--- config.mk ---
export PLATFORM = asap7
export DESIGN_NAME = ter_inv_arbiter_flat
export DESIGN_NICKNAME = d
export VERILOG_FILES = /design/src/rtl/ter_inv_arbiter_if.sv /design/src/rtl/ter_inv_arbiter.sv /design/src/flat_wrapper.sv
export SDC_FILE = /design/constraint.sdc
export NUM_CORES = 1
export LEC_CHECK = 0
export ABC_AREA = 0
export BUFFER_PORTS_ARGS = -buffer_cell BUFx2_ASAP7_75t_R
export CORE_MARGIN = 1
export CORE_UTILIZATION = 41
export CORNER = WC
export CTS_CLUSTER_DIAMETER = 20
export DETAILED_ROUTE_END_ITERATION = 12
export GPL_TIMING_DRIVEN = 0
export PLACE_DENSITY = 0.61
export SYNTH_ARGS = -nofsm -noshare
export SYNTH_HDL_FRONTEND = slang
export SYNTH_SLANG_ARGS = --single-unit
--- constraint.sdc ---
# times in ps, capacitances in fF
create_clock -name clk -period 374 [get_ports clk]
set_input_delay 18.7 -clock clk [delete_from_list [all_inputs] [get_ports clk]]
set_output_delay 18.7 -clock clk [all_outputs]
set_load 5 [all_outputs]
--- src/rtl/ter_inv_arbiter_if.sv ---
// ---------------------------------------------------------------------------
// ter_inv_arbiter_if
// Request/response bundle for ter_inv_arbiter.
//   TRITS      : trits per word; data buses are 2*TRITS bits, trit k at [2k+1:2k]
//   req0_*     : requester 0 valid/data/ready handshake
//   req1_*     : requester 1 valid/data/ready handshake
//   rsp_*      : inverted word, owning requester id, valid/ready handshake
// Modports: slave = arbiter side, master = requesters/consumer side.
// ---------------------------------------------------------------------------
interface ter_inv_arbiter_if #(
   parameter int unsigned TRITS = 4
);
   logic                 req0_valid;
   logic [2*TRITS-1:0]   req0_data;
   logic                 req0_ready;
   logic                 req1_valid;
   logic [2*TRITS-1:0]   req1_data;
   logic                 req1_ready;
   logic                 rsp_valid;
   logic                 rsp_ready;
   logic [2*TRITS-1:0]   rsp_data;
   logic                 rsp_id;

   modport slave (
      input  req0_valid, req0_data,
      output req0_ready,
      input  req1_valid, req1_data,
      output req1_ready,
      output rsp_valid, rsp_data, rsp_id,
      input  rsp_ready
   );

   modport master (
      output req0_valid, req0_data,
      input  req0_ready,
      output req1_valid, req1_data,
      input  req1_ready,
      input  rsp_valid, rsp_data, rsp_id,
      output rsp_ready
   );
endinterface

--- src/rtl/ter_inv_arbiter.sv ---
// ---------------------------------------------------------------------------
// ter_inv_arbiter
// Two-requester arbiter in front of a single serial balanced-ternary inverter.
// A granted word is latched, inverted one trit per cycle (LSB trit first)
// through one shared trit inverter, then presented on the response channel
// until the consumer accepts it. Round-robin priority flips to the requester
// not just served.
//
// Ports:
//   clk    : clock, rising edge
//   rst_n  : asynchronous active-low reset
//   bus    : ter_inv_arbiter_if.slave (req0/req1/rsp handshakes)
//   busy   : high whenever the FSM is not IDLE
//   err    : (only with TER_INV_INVALID_CHECK_EN) word held in DONE contained
//            an invalid trit (2'b11); valid with rsp_valid
//
// Configuration macro: TER_INV_INVALID_CHECK_EN
//   undefined : no err port, 2'b11 trits pass through unchanged
//   defined   : adds the err output and the invalid-trit check
// ---------------------------------------------------------------------------
module ter_inv_arbiter #(
   parameter int unsigned TRITS = 4
) (
   input  logic              clk,
   input  logic              rst_n,
   ter_inv_arbiter_if.slave  bus,
   output logic              busy
`ifdef TER_INV_INVALID_CHECK_EN
   ,
   output logic              err
`endif
);

   localparam int unsigned CW = (TRITS > 1) ? $clog2(TRITS) : 1;
   localparam int unsigned DW = 2 * TRITS;

   localparam logic [1:0] S_IDLE = 2'd0;
   localparam logic [1:0] S_RUN  = 2'd1;
   localparam logic [1:0] S_DONE = 2'd2;

   localparam logic [CW-1:0] LAST = CW'(TRITS - 1);

   logic [1:0]    r_state;
   logic [CW-1:0] r_cnt;
   logic          r_prio;
   logic          r_id;
   logic [DW-1:0] r_word;
   logic [DW-1:0] r_result;

   logic          w_gnt;
   logic          w_hs;
   logic [1:0]    w_trit;
   logic [1:0]    w_inv;

   // Grant: a lone requester wins; with both valid the priority pointer decides.
   always_comb begin
      w_gnt = r_prio;
      if (bus.req0_valid && !bus.req1_valid)
         w_gnt = 1'b0;
      else if (bus.req1_valid && !bus.req0_valid)
         w_gnt = 1'b1;
   end

   // Readys are gated by rst_n so they drop the instant reset asserts,
   // not just once the state register has been cleared.
   assign bus.req0_ready = rst_n && (r_state == S_IDLE) && bus.req0_valid && !w_gnt;
   assign bus.req1_ready = rst_n && (r_state == S_IDLE) && bus.req1_valid &&  w_gnt;
   assign w_hs           = bus.req0_ready || bus.req1_ready;

   // Shared trit inverter: select trit[cnt], swapping the two bits maps
   // 01<->10 and leaves 00 and 11 unchanged.
   always_comb begin
      w_trit = 2'b00;
      for (int unsigned k = 0; k < TRITS; k++) begin
         if (r_cnt == CW'(k))
            w_trit = r_word[2*k +: 2];
      end
      w_inv = {w_trit[0], w_trit[1]};
   end

`ifdef TER_INV_INVALID_CHECK_EN
   logic w_any_invalid;
   logic r_err;

   always_comb begin
      w_any_invalid = 1'b0;
      for (int unsigned k = 0; k < TRITS; k++) begin
         if (r_word[2*k +: 2] == 2'b11)
            w_any_invalid = 1'b1;
      end
   end

   always_ff @(posedge clk or negedge rst_n) begin
      if (!rst_n) begin
         r_err <= 1'b0;
      end else if ((r_state == S_RUN) && (r_cnt == LAST)) begin
         r_err <= w_any_invalid;
      end else if ((r_state == S_DONE) && bus.rsp_ready) begin
         r_err <= 1'b0;
      end
   end

   assign err = r_err;
`endif

   always_ff @(posedge clk or negedge rst_n) begin
      if (!rst_n) begin
         r_state  <= S_IDLE;
         r_cnt    <= '0;
         r_prio   <= 1'b0;
         r_id     <= 1'b0;
         r_word   <= '0;
         r_result <= '0;
      end else begin
         case (r_state)
            S_IDLE: begin
               if (w_hs) begin
                  r_word  <= w_gnt ? bus.req1_data : bus.req0_data;
                  r_id    <= w_gnt;
                  r_cnt   <= '0;
                  r_state <= S_RUN;
               end
            end
            S_RUN: begin
               for (int unsigned k = 0; k < TRITS; k++) begin
                  if (r_cnt == CW'(k))
                     r_result[2*k +: 2] <= w_inv;
               end
               if (r_cnt == LAST) begin
                  r_cnt   <= '0;
                  r_state <= S_DONE;
               end else begin
                  r_cnt <= r_cnt + 1'b1;
               end
            end
            S_DONE: begin
               if (bus.rsp_ready) begin
                  r_prio  <= ~r_id;
                  r_state <= S_IDLE;
               end
            end
            default: begin
               r_state <= S_IDLE;
            end
         endcase
      end
   end

   assign bus.rsp_valid = (r_state == S_DONE);
   assign bus.rsp_data  = (r_state == S_DONE) ? r_result : '0;
   assign bus.rsp_id    = (r_state == S_DONE) ? r_id : 1'b0;
   assign busy          = (r_state != S_IDLE);

endmodule

--- src/flat_wrapper.sv ---
// flat-port wrapper written by rule: the top's interface ports become plain ports
module ter_inv_arbiter_flat 
#(
   parameter int unsigned TRITS = 4
)
  (clk, rst_n, busy, bus_req0_valid, bus_req0_data, bus_req0_ready, bus_req1_valid, bus_req1_data, bus_req1_ready, bus_rsp_valid, bus_rsp_data, bus_rsp_id, bus_rsp_ready);
  ter_inv_arbiter_if #(.TRITS(TRITS)) bus_i ();
  input  logic clk;
  input  logic rst_n;
  output logic busy;
  input wire logic [$bits(bus_i.req0_valid)-1:0] bus_req0_valid;
  input wire logic [$bits(bus_i.req0_data)-1:0] bus_req0_data;
  output wire logic [$bits(bus_i.req0_ready)-1:0] bus_req0_ready;
  input wire logic [$bits(bus_i.req1_valid)-1:0] bus_req1_valid;
  input wire logic [$bits(bus_i.req1_data)-1:0] bus_req1_data;
  output wire logic [$bits(bus_i.req1_ready)-1:0] bus_req1_ready;
  output wire logic [$bits(bus_i.rsp_valid)-1:0] bus_rsp_valid;
  output wire logic [$bits(bus_i.rsp_data)-1:0] bus_rsp_data;
  output wire logic [$bits(bus_i.rsp_id)-1:0] bus_rsp_id;
  input wire logic [$bits(bus_i.rsp_ready)-1:0] bus_rsp_ready;
  assign bus_i.req0_valid = bus_req0_valid;
  assign bus_i.req0_data = bus_req0_data;
  assign bus_req0_ready = bus_i.req0_ready;
  assign bus_i.req1_valid = bus_req1_valid;
  assign bus_i.req1_data = bus_req1_data;
  assign bus_req1_ready = bus_i.req1_ready;
  assign bus_rsp_valid = bus_i.rsp_valid;
  assign bus_rsp_data = bus_i.rsp_data;
  assign bus_rsp_id = bus_i.rsp_id;
  assign bus_i.rsp_ready = bus_rsp_ready;
  ter_inv_arbiter #(.TRITS(TRITS)) u_core (.clk(clk), .rst_n(rst_n), .bus(bus_i), .busy(busy));
endmodule
Word-level counts from Yosys, hierarchy flattened --
Cells that the tools add are included.
Cells by class: bitwise gates (word level) 1, add/subtract/negate cells 1, equal/unequal tests 8, mux-type cells 15, reductions and logical operators 23
Operators with widths (count):
- two-way mux 2 bit | 8
- two-way mux 8 bit | 2
- AND reduction 2 bit | 7
- logical AND 1 bit | 7
- equality test 2 bit, second input constant | 3
- inequality test 2 x 1 -> 1 bit, second input constant | 3
- one-hot mux 2 bit (3 select lines) | 1
- equality test 2 x 1 -> 1 bit, second input constant | 2
- zero test 2 bit | 2
- one-hot mux 2 bit (2 select lines) | 1
- nonzero test 2 bit | 2
- zero test 1 bit | 3
- two-way mux 1 bit | 3
- AND reduction 3 bit | 1
- adder 2 x 1 -> 2 bit, second input constant | 1
- logical OR 1 bit | 1
- inverter 1 bit | 1
Word-level totals: bits of input ports 21, flip-flop bits (word level) 22

Longest topological paths before layout --
depth in word-level cells 9, depth in mapped cells 5

Worst setup path after synthesis --
No wires, ideal clock.
kind flip-flop to flip-flop, from register u_core.r_state[0], to register u_core.r_result[6], stages on the path, launching flop included 5, period minus slack after synthesis 325.3 ps, arrival 291.0 ps, setup time 34.4 ps, setup slack 48.7 ps, cells stage by stage DFFASRHQNx1 > BUFx4f > OR4x1 > NAND2x1 > OA21x2
On the way: cells in the longest elaborated chain, start to end 2
RTL lines:
- start: declaration | RTL line ter_inv_arbiter.sv:43 | logic [1:0] r_state;
- start signal: assignment | RTL line ter_inv_arbiter.sv:108 | r_state <= S_IDLE;
- start signal: assignment | RTL line ter_inv_arbiter.sv:121 | r_state <= S_RUN;
- start signal: assignment | RTL line ter_inv_arbiter.sv:131 | r_state <= S_DONE;
- equality test 2 x 1 -> 1 bit | RTL line ter_inv_arbiter.sv:115 | case (r_state)
- AND reduction 2 bit (no source line)
- end signal: indexed assignment | RTL line ter_inv_arbiter.sv:127 | r_result[2*k +: 2] <= w_inv;
- end: declaration | RTL line ter_inv_arbiter.sv:48 | logic [DW-1:0] r_result;
No other way between the ends. A chain may end at the register's enable or synchronous reset.

Final worst setup path --
from register u_core.r_state[1], to output bus_rsp_data[7]
On the way: cells in the longest elaborated chain, start to end 2
RTL lines:
- equality test 2 bit | RTL line ter_inv_arbiter.sv:150 | assign bus.rsp_data = (r_state == S_DONE) ? r_result : '0;
- two-way mux 8 bit | RTL line ter_inv_arbiter.sv:150
- end: declaration | RTL line flat_wrapper.sv:18 | output wire logic [$bits(bus_i.rsp_data)-1:0] bus_rsp_data;
No other way between the ends.

==> impl_metrics.json <==
{
  "clockBufferDepth": 2,
  "violations": "setup timing",
  "peakVddDrop_mv": 2.26,
  "hp-class": "in -> reg",
  "min_period_ps": 382,
  "combPwrFrac_pct": 52.2,
  "die_w_um": 8.60,
  "max_freq_mhz": 2620,
  "cp_slowest_stage_delay_ps": 116,
  "core-area_um2": 42.3,
  "h-tree-depth": 1,
  "cts_root_buffer": "BUFx2",
  "grt_overflow": 0,
  "port_buffers": 33,
  "p_leak_nw": 276,
  "ys_ff_latch": 22,
  "setup_tns_ps": -61.2,
  "synth_cell_type_count": 27,
  "critPathLaunchType": "flip-flop",
  "crit_path_end_kind": "output port",
  "ant_nets": 0,
  "avgSynthCellArea_um2": 0.155,
  "intPower_mw": 0.170,
  "path_max_fanout": 10,
  "worstMarginPinSlew_ps": 147,
  "cts_sinks": 22,
  "gp_congestion": 0.481,
  "dpl.cell_count": 217,
  "maxCapViolCount": 0,
  "design_area_um2": 26.1,
  "relSlewSlack_pct": 54.2,
  "initial_core_util_pct": 42.2,
  "synth_ff_type": "DFFASRHQNx1",
  "grt_pass1_vias": 1424,
  "skew_ps": 7.50,
  "routedWlPerCell_um": 1.37,
  "critical_path_arrival_ps": 363,
  "vias": 1402,
  "placed_area_um2": 22.6,
  "synth_top_area_cell": "DFFASRHQNx1",
  "drt-initial-drc-count": 36,
  "dp_hpwl_um": 265,
  "yosys-top-cells-area": "DFFASRHQNx1 47%, AOI21x1 9.8%, AOI22x1 6.5%",
  "cpMaxStageDelayCell": "DFFASRHQNx1",
  "powerDensity_nw_per_um2": 11200,
  "status": "finished with violations",
  "path_buf_inv": 2,
  "p_clk_share_pct": 8.3,
  "path_cells": "INVx3 -> NAND2x2 -> NOR2x1 -> BUFx3",
  "switching_power_mw": 0.122,
  "worstPathRequired_ps": 355,
  "crit_family": "flip-flops",
  "async_reset_ff_share_pct": 100,
  "grt.total_usage_pct": 6.35,
  "place_ws_ps": 31.2,
  "grt_max_degree": 23,
  "dieArea_um2": 74.0,
  "post-route-util_pct": 61.6,
  "rsz0062_at_grt": "true",
  "io_pins": 34,
  "drc_errors": 0,
  "ys_warn_count": 1,
  "netlist_area_um2": 17.9,
  "nNetsFinal": 234,
  "rows": 24,
  "setup_ws_ps": -8.08,
  "grt_first_pass_wirelength_um": 611,
  "switching_share_pct": 41.7,
  "dieHeight_um": 8.60,
  "hold_ws_ps": 2.24,
  "wirelength_um": 357,
  "cts.clk_slew.worst_paths_ps": 58,
  "pwr-share-seq_pct": 39.5,
  "areaGrowthSynthToFinish_pct": 46.0,
  "synth_top_area_share_pct": 46.7,
  "timing.final.hold_violations": 0,
  "drive_gt1_share_pct": 45.3,
  "instances_no_fill": 260,
  "num_antenna_cells": 0,
  "slew_violations": 0,
  "cts_tree": "built",
  "finalSetupViolCount": 11,
  "min_period_over_period_pct": 102,
  "total_power_mw": 0.293,
  "insertion_delay_ps": 72,
  "via_per_inst": 5.39,
  "numCtsBuffers": 3,
  "firstDrtPassIters": 2,
  "ys_seq_area_share_pct": 46.7,
  "worstSetupPathType": "reg -> out",
  "postSynthCellCount": 115
}
## layer usage
layer	routed length [µm]	up-vias	share of wire (%)	GRT usage [%]
M7	0	-	0	0
M6	0	0	0	0
M5	16	0	4.5	3.05
M4	24	15	6.7	1.37
M3	182	65	51	13.5
M2	134	751	38	12.8
M1	-	571	-	-
## kinds of logic after synthesis
| group | share of synthesized area (%) |
|---|---|
| flops | 46.7 |
| compound gates | 23.8 |
| fa+ha+maj | 1.47 |
| simple gates | 20.2 |
| other cells | 0.245 |
| buf+inv | 7.59 |
## worst paths after layout
| check | start | endpoint | slack, ps | cells after the start |
|---|---|---|---|---|
| min | bus_rsp_ready | u_core.r_prio | 2 | 4 |
| min in group asynchronous | rst_n | u_core.r_result[2] | 11 | 3 |
| min reg2reg | u_core.r_word[0] | u_core.r_word[0] | 81 | 1 |
| max in group asynchronous | rst_n | u_core.r_word[5] | 320 | 3 |
| max | u_core.r_state[1] | bus_rsp_data[7] | -8 | 4 |
| max reg2reg | u_core.r_state[0] | u_core.r_result[6] | -3 | 5 |
## synthesized netlist by cell type, types with 2 or more instances
library cell / number
OA211x2: 2
BUFx3: 2
NAND2x1: 12
AND4x1: 6
OR4x1: 4
NAND2x2: 2
MAJx2: 2
OA21x2: 3
OAI21x1: 4
AOI22x1: 8
AOI21x1: 15
BUFx2: 2
INVx1: 8
NOR2x1: 9
AND3x1: 2
DFFASRHQNx1: 22
OR3x1: 2
## cells in the final DEF, fill, tap and decap left out, types with 6 or more instances in the layout
master,count
AOI21x1,15
TIEHIx1,22
BUFx2,65
INVx1,8
NOR2x1,9
DFFASRHQNx1,22
BUFx3,11
AND4x1,6
AOI22x1,8
NAND2x1,12
## power by group through the flow
| stage | Sequential [mW] | Combinational (mW) | Clock (mW) |
|---|---|---|---|
| global placement | 0.117 | 0.138 | 0 |
| detailed placement | 0.118 | 0.140 | 0 |
| global route | 0.117 | 0.161 | 0.0264 |
| finish | 0.116 | 0.153 | 0.0242 |
| CTS | 0.116 | 0.151 | 0.0246 |
| floorplan | 0.114 | 0.119 | 0 |
## flip-flops by register name, summed over array words and instances (netlist names)
name / flops
u_core.r_word: 8
u_core.r_id: 1
u_core.r_prio: 1
u_core.r_state: 2
u_core.r_result: 8
u_core.r_cnt: 2
## cell type report
class / instances / area [µm²]
fillers: 245 / 16.3
flip-flops and latches: 22 / 8.34
multi-input cells: 75 / 8.12
repair buffers: 74 / 5.74
well taps: 48 / 1.40
tie cells: 22 / 0.962
plain buffers: 5 / 0.700
inverters: 10 / 0.510
clock buffers: 3 / 0.219
clock inverters: 1 / 0.0729
## repair_timing
action                                  in CTS  in global routing
cloned                                       0                  0
gates resized for setup                     13                  5
pin swaps                                    1                  2
endpoints found under the hold margin       32                  0
hold buffers                                37                  0
endpoints found under the setup margin      11                 15
setup buffers                                3                  1
## worst min-delay path, stage by stage
cell,delay [ps]
BUFx2,19
BUFx2,27
NAND2x1,13
AO21x1,28
Power figures use the tool's default switching activity.
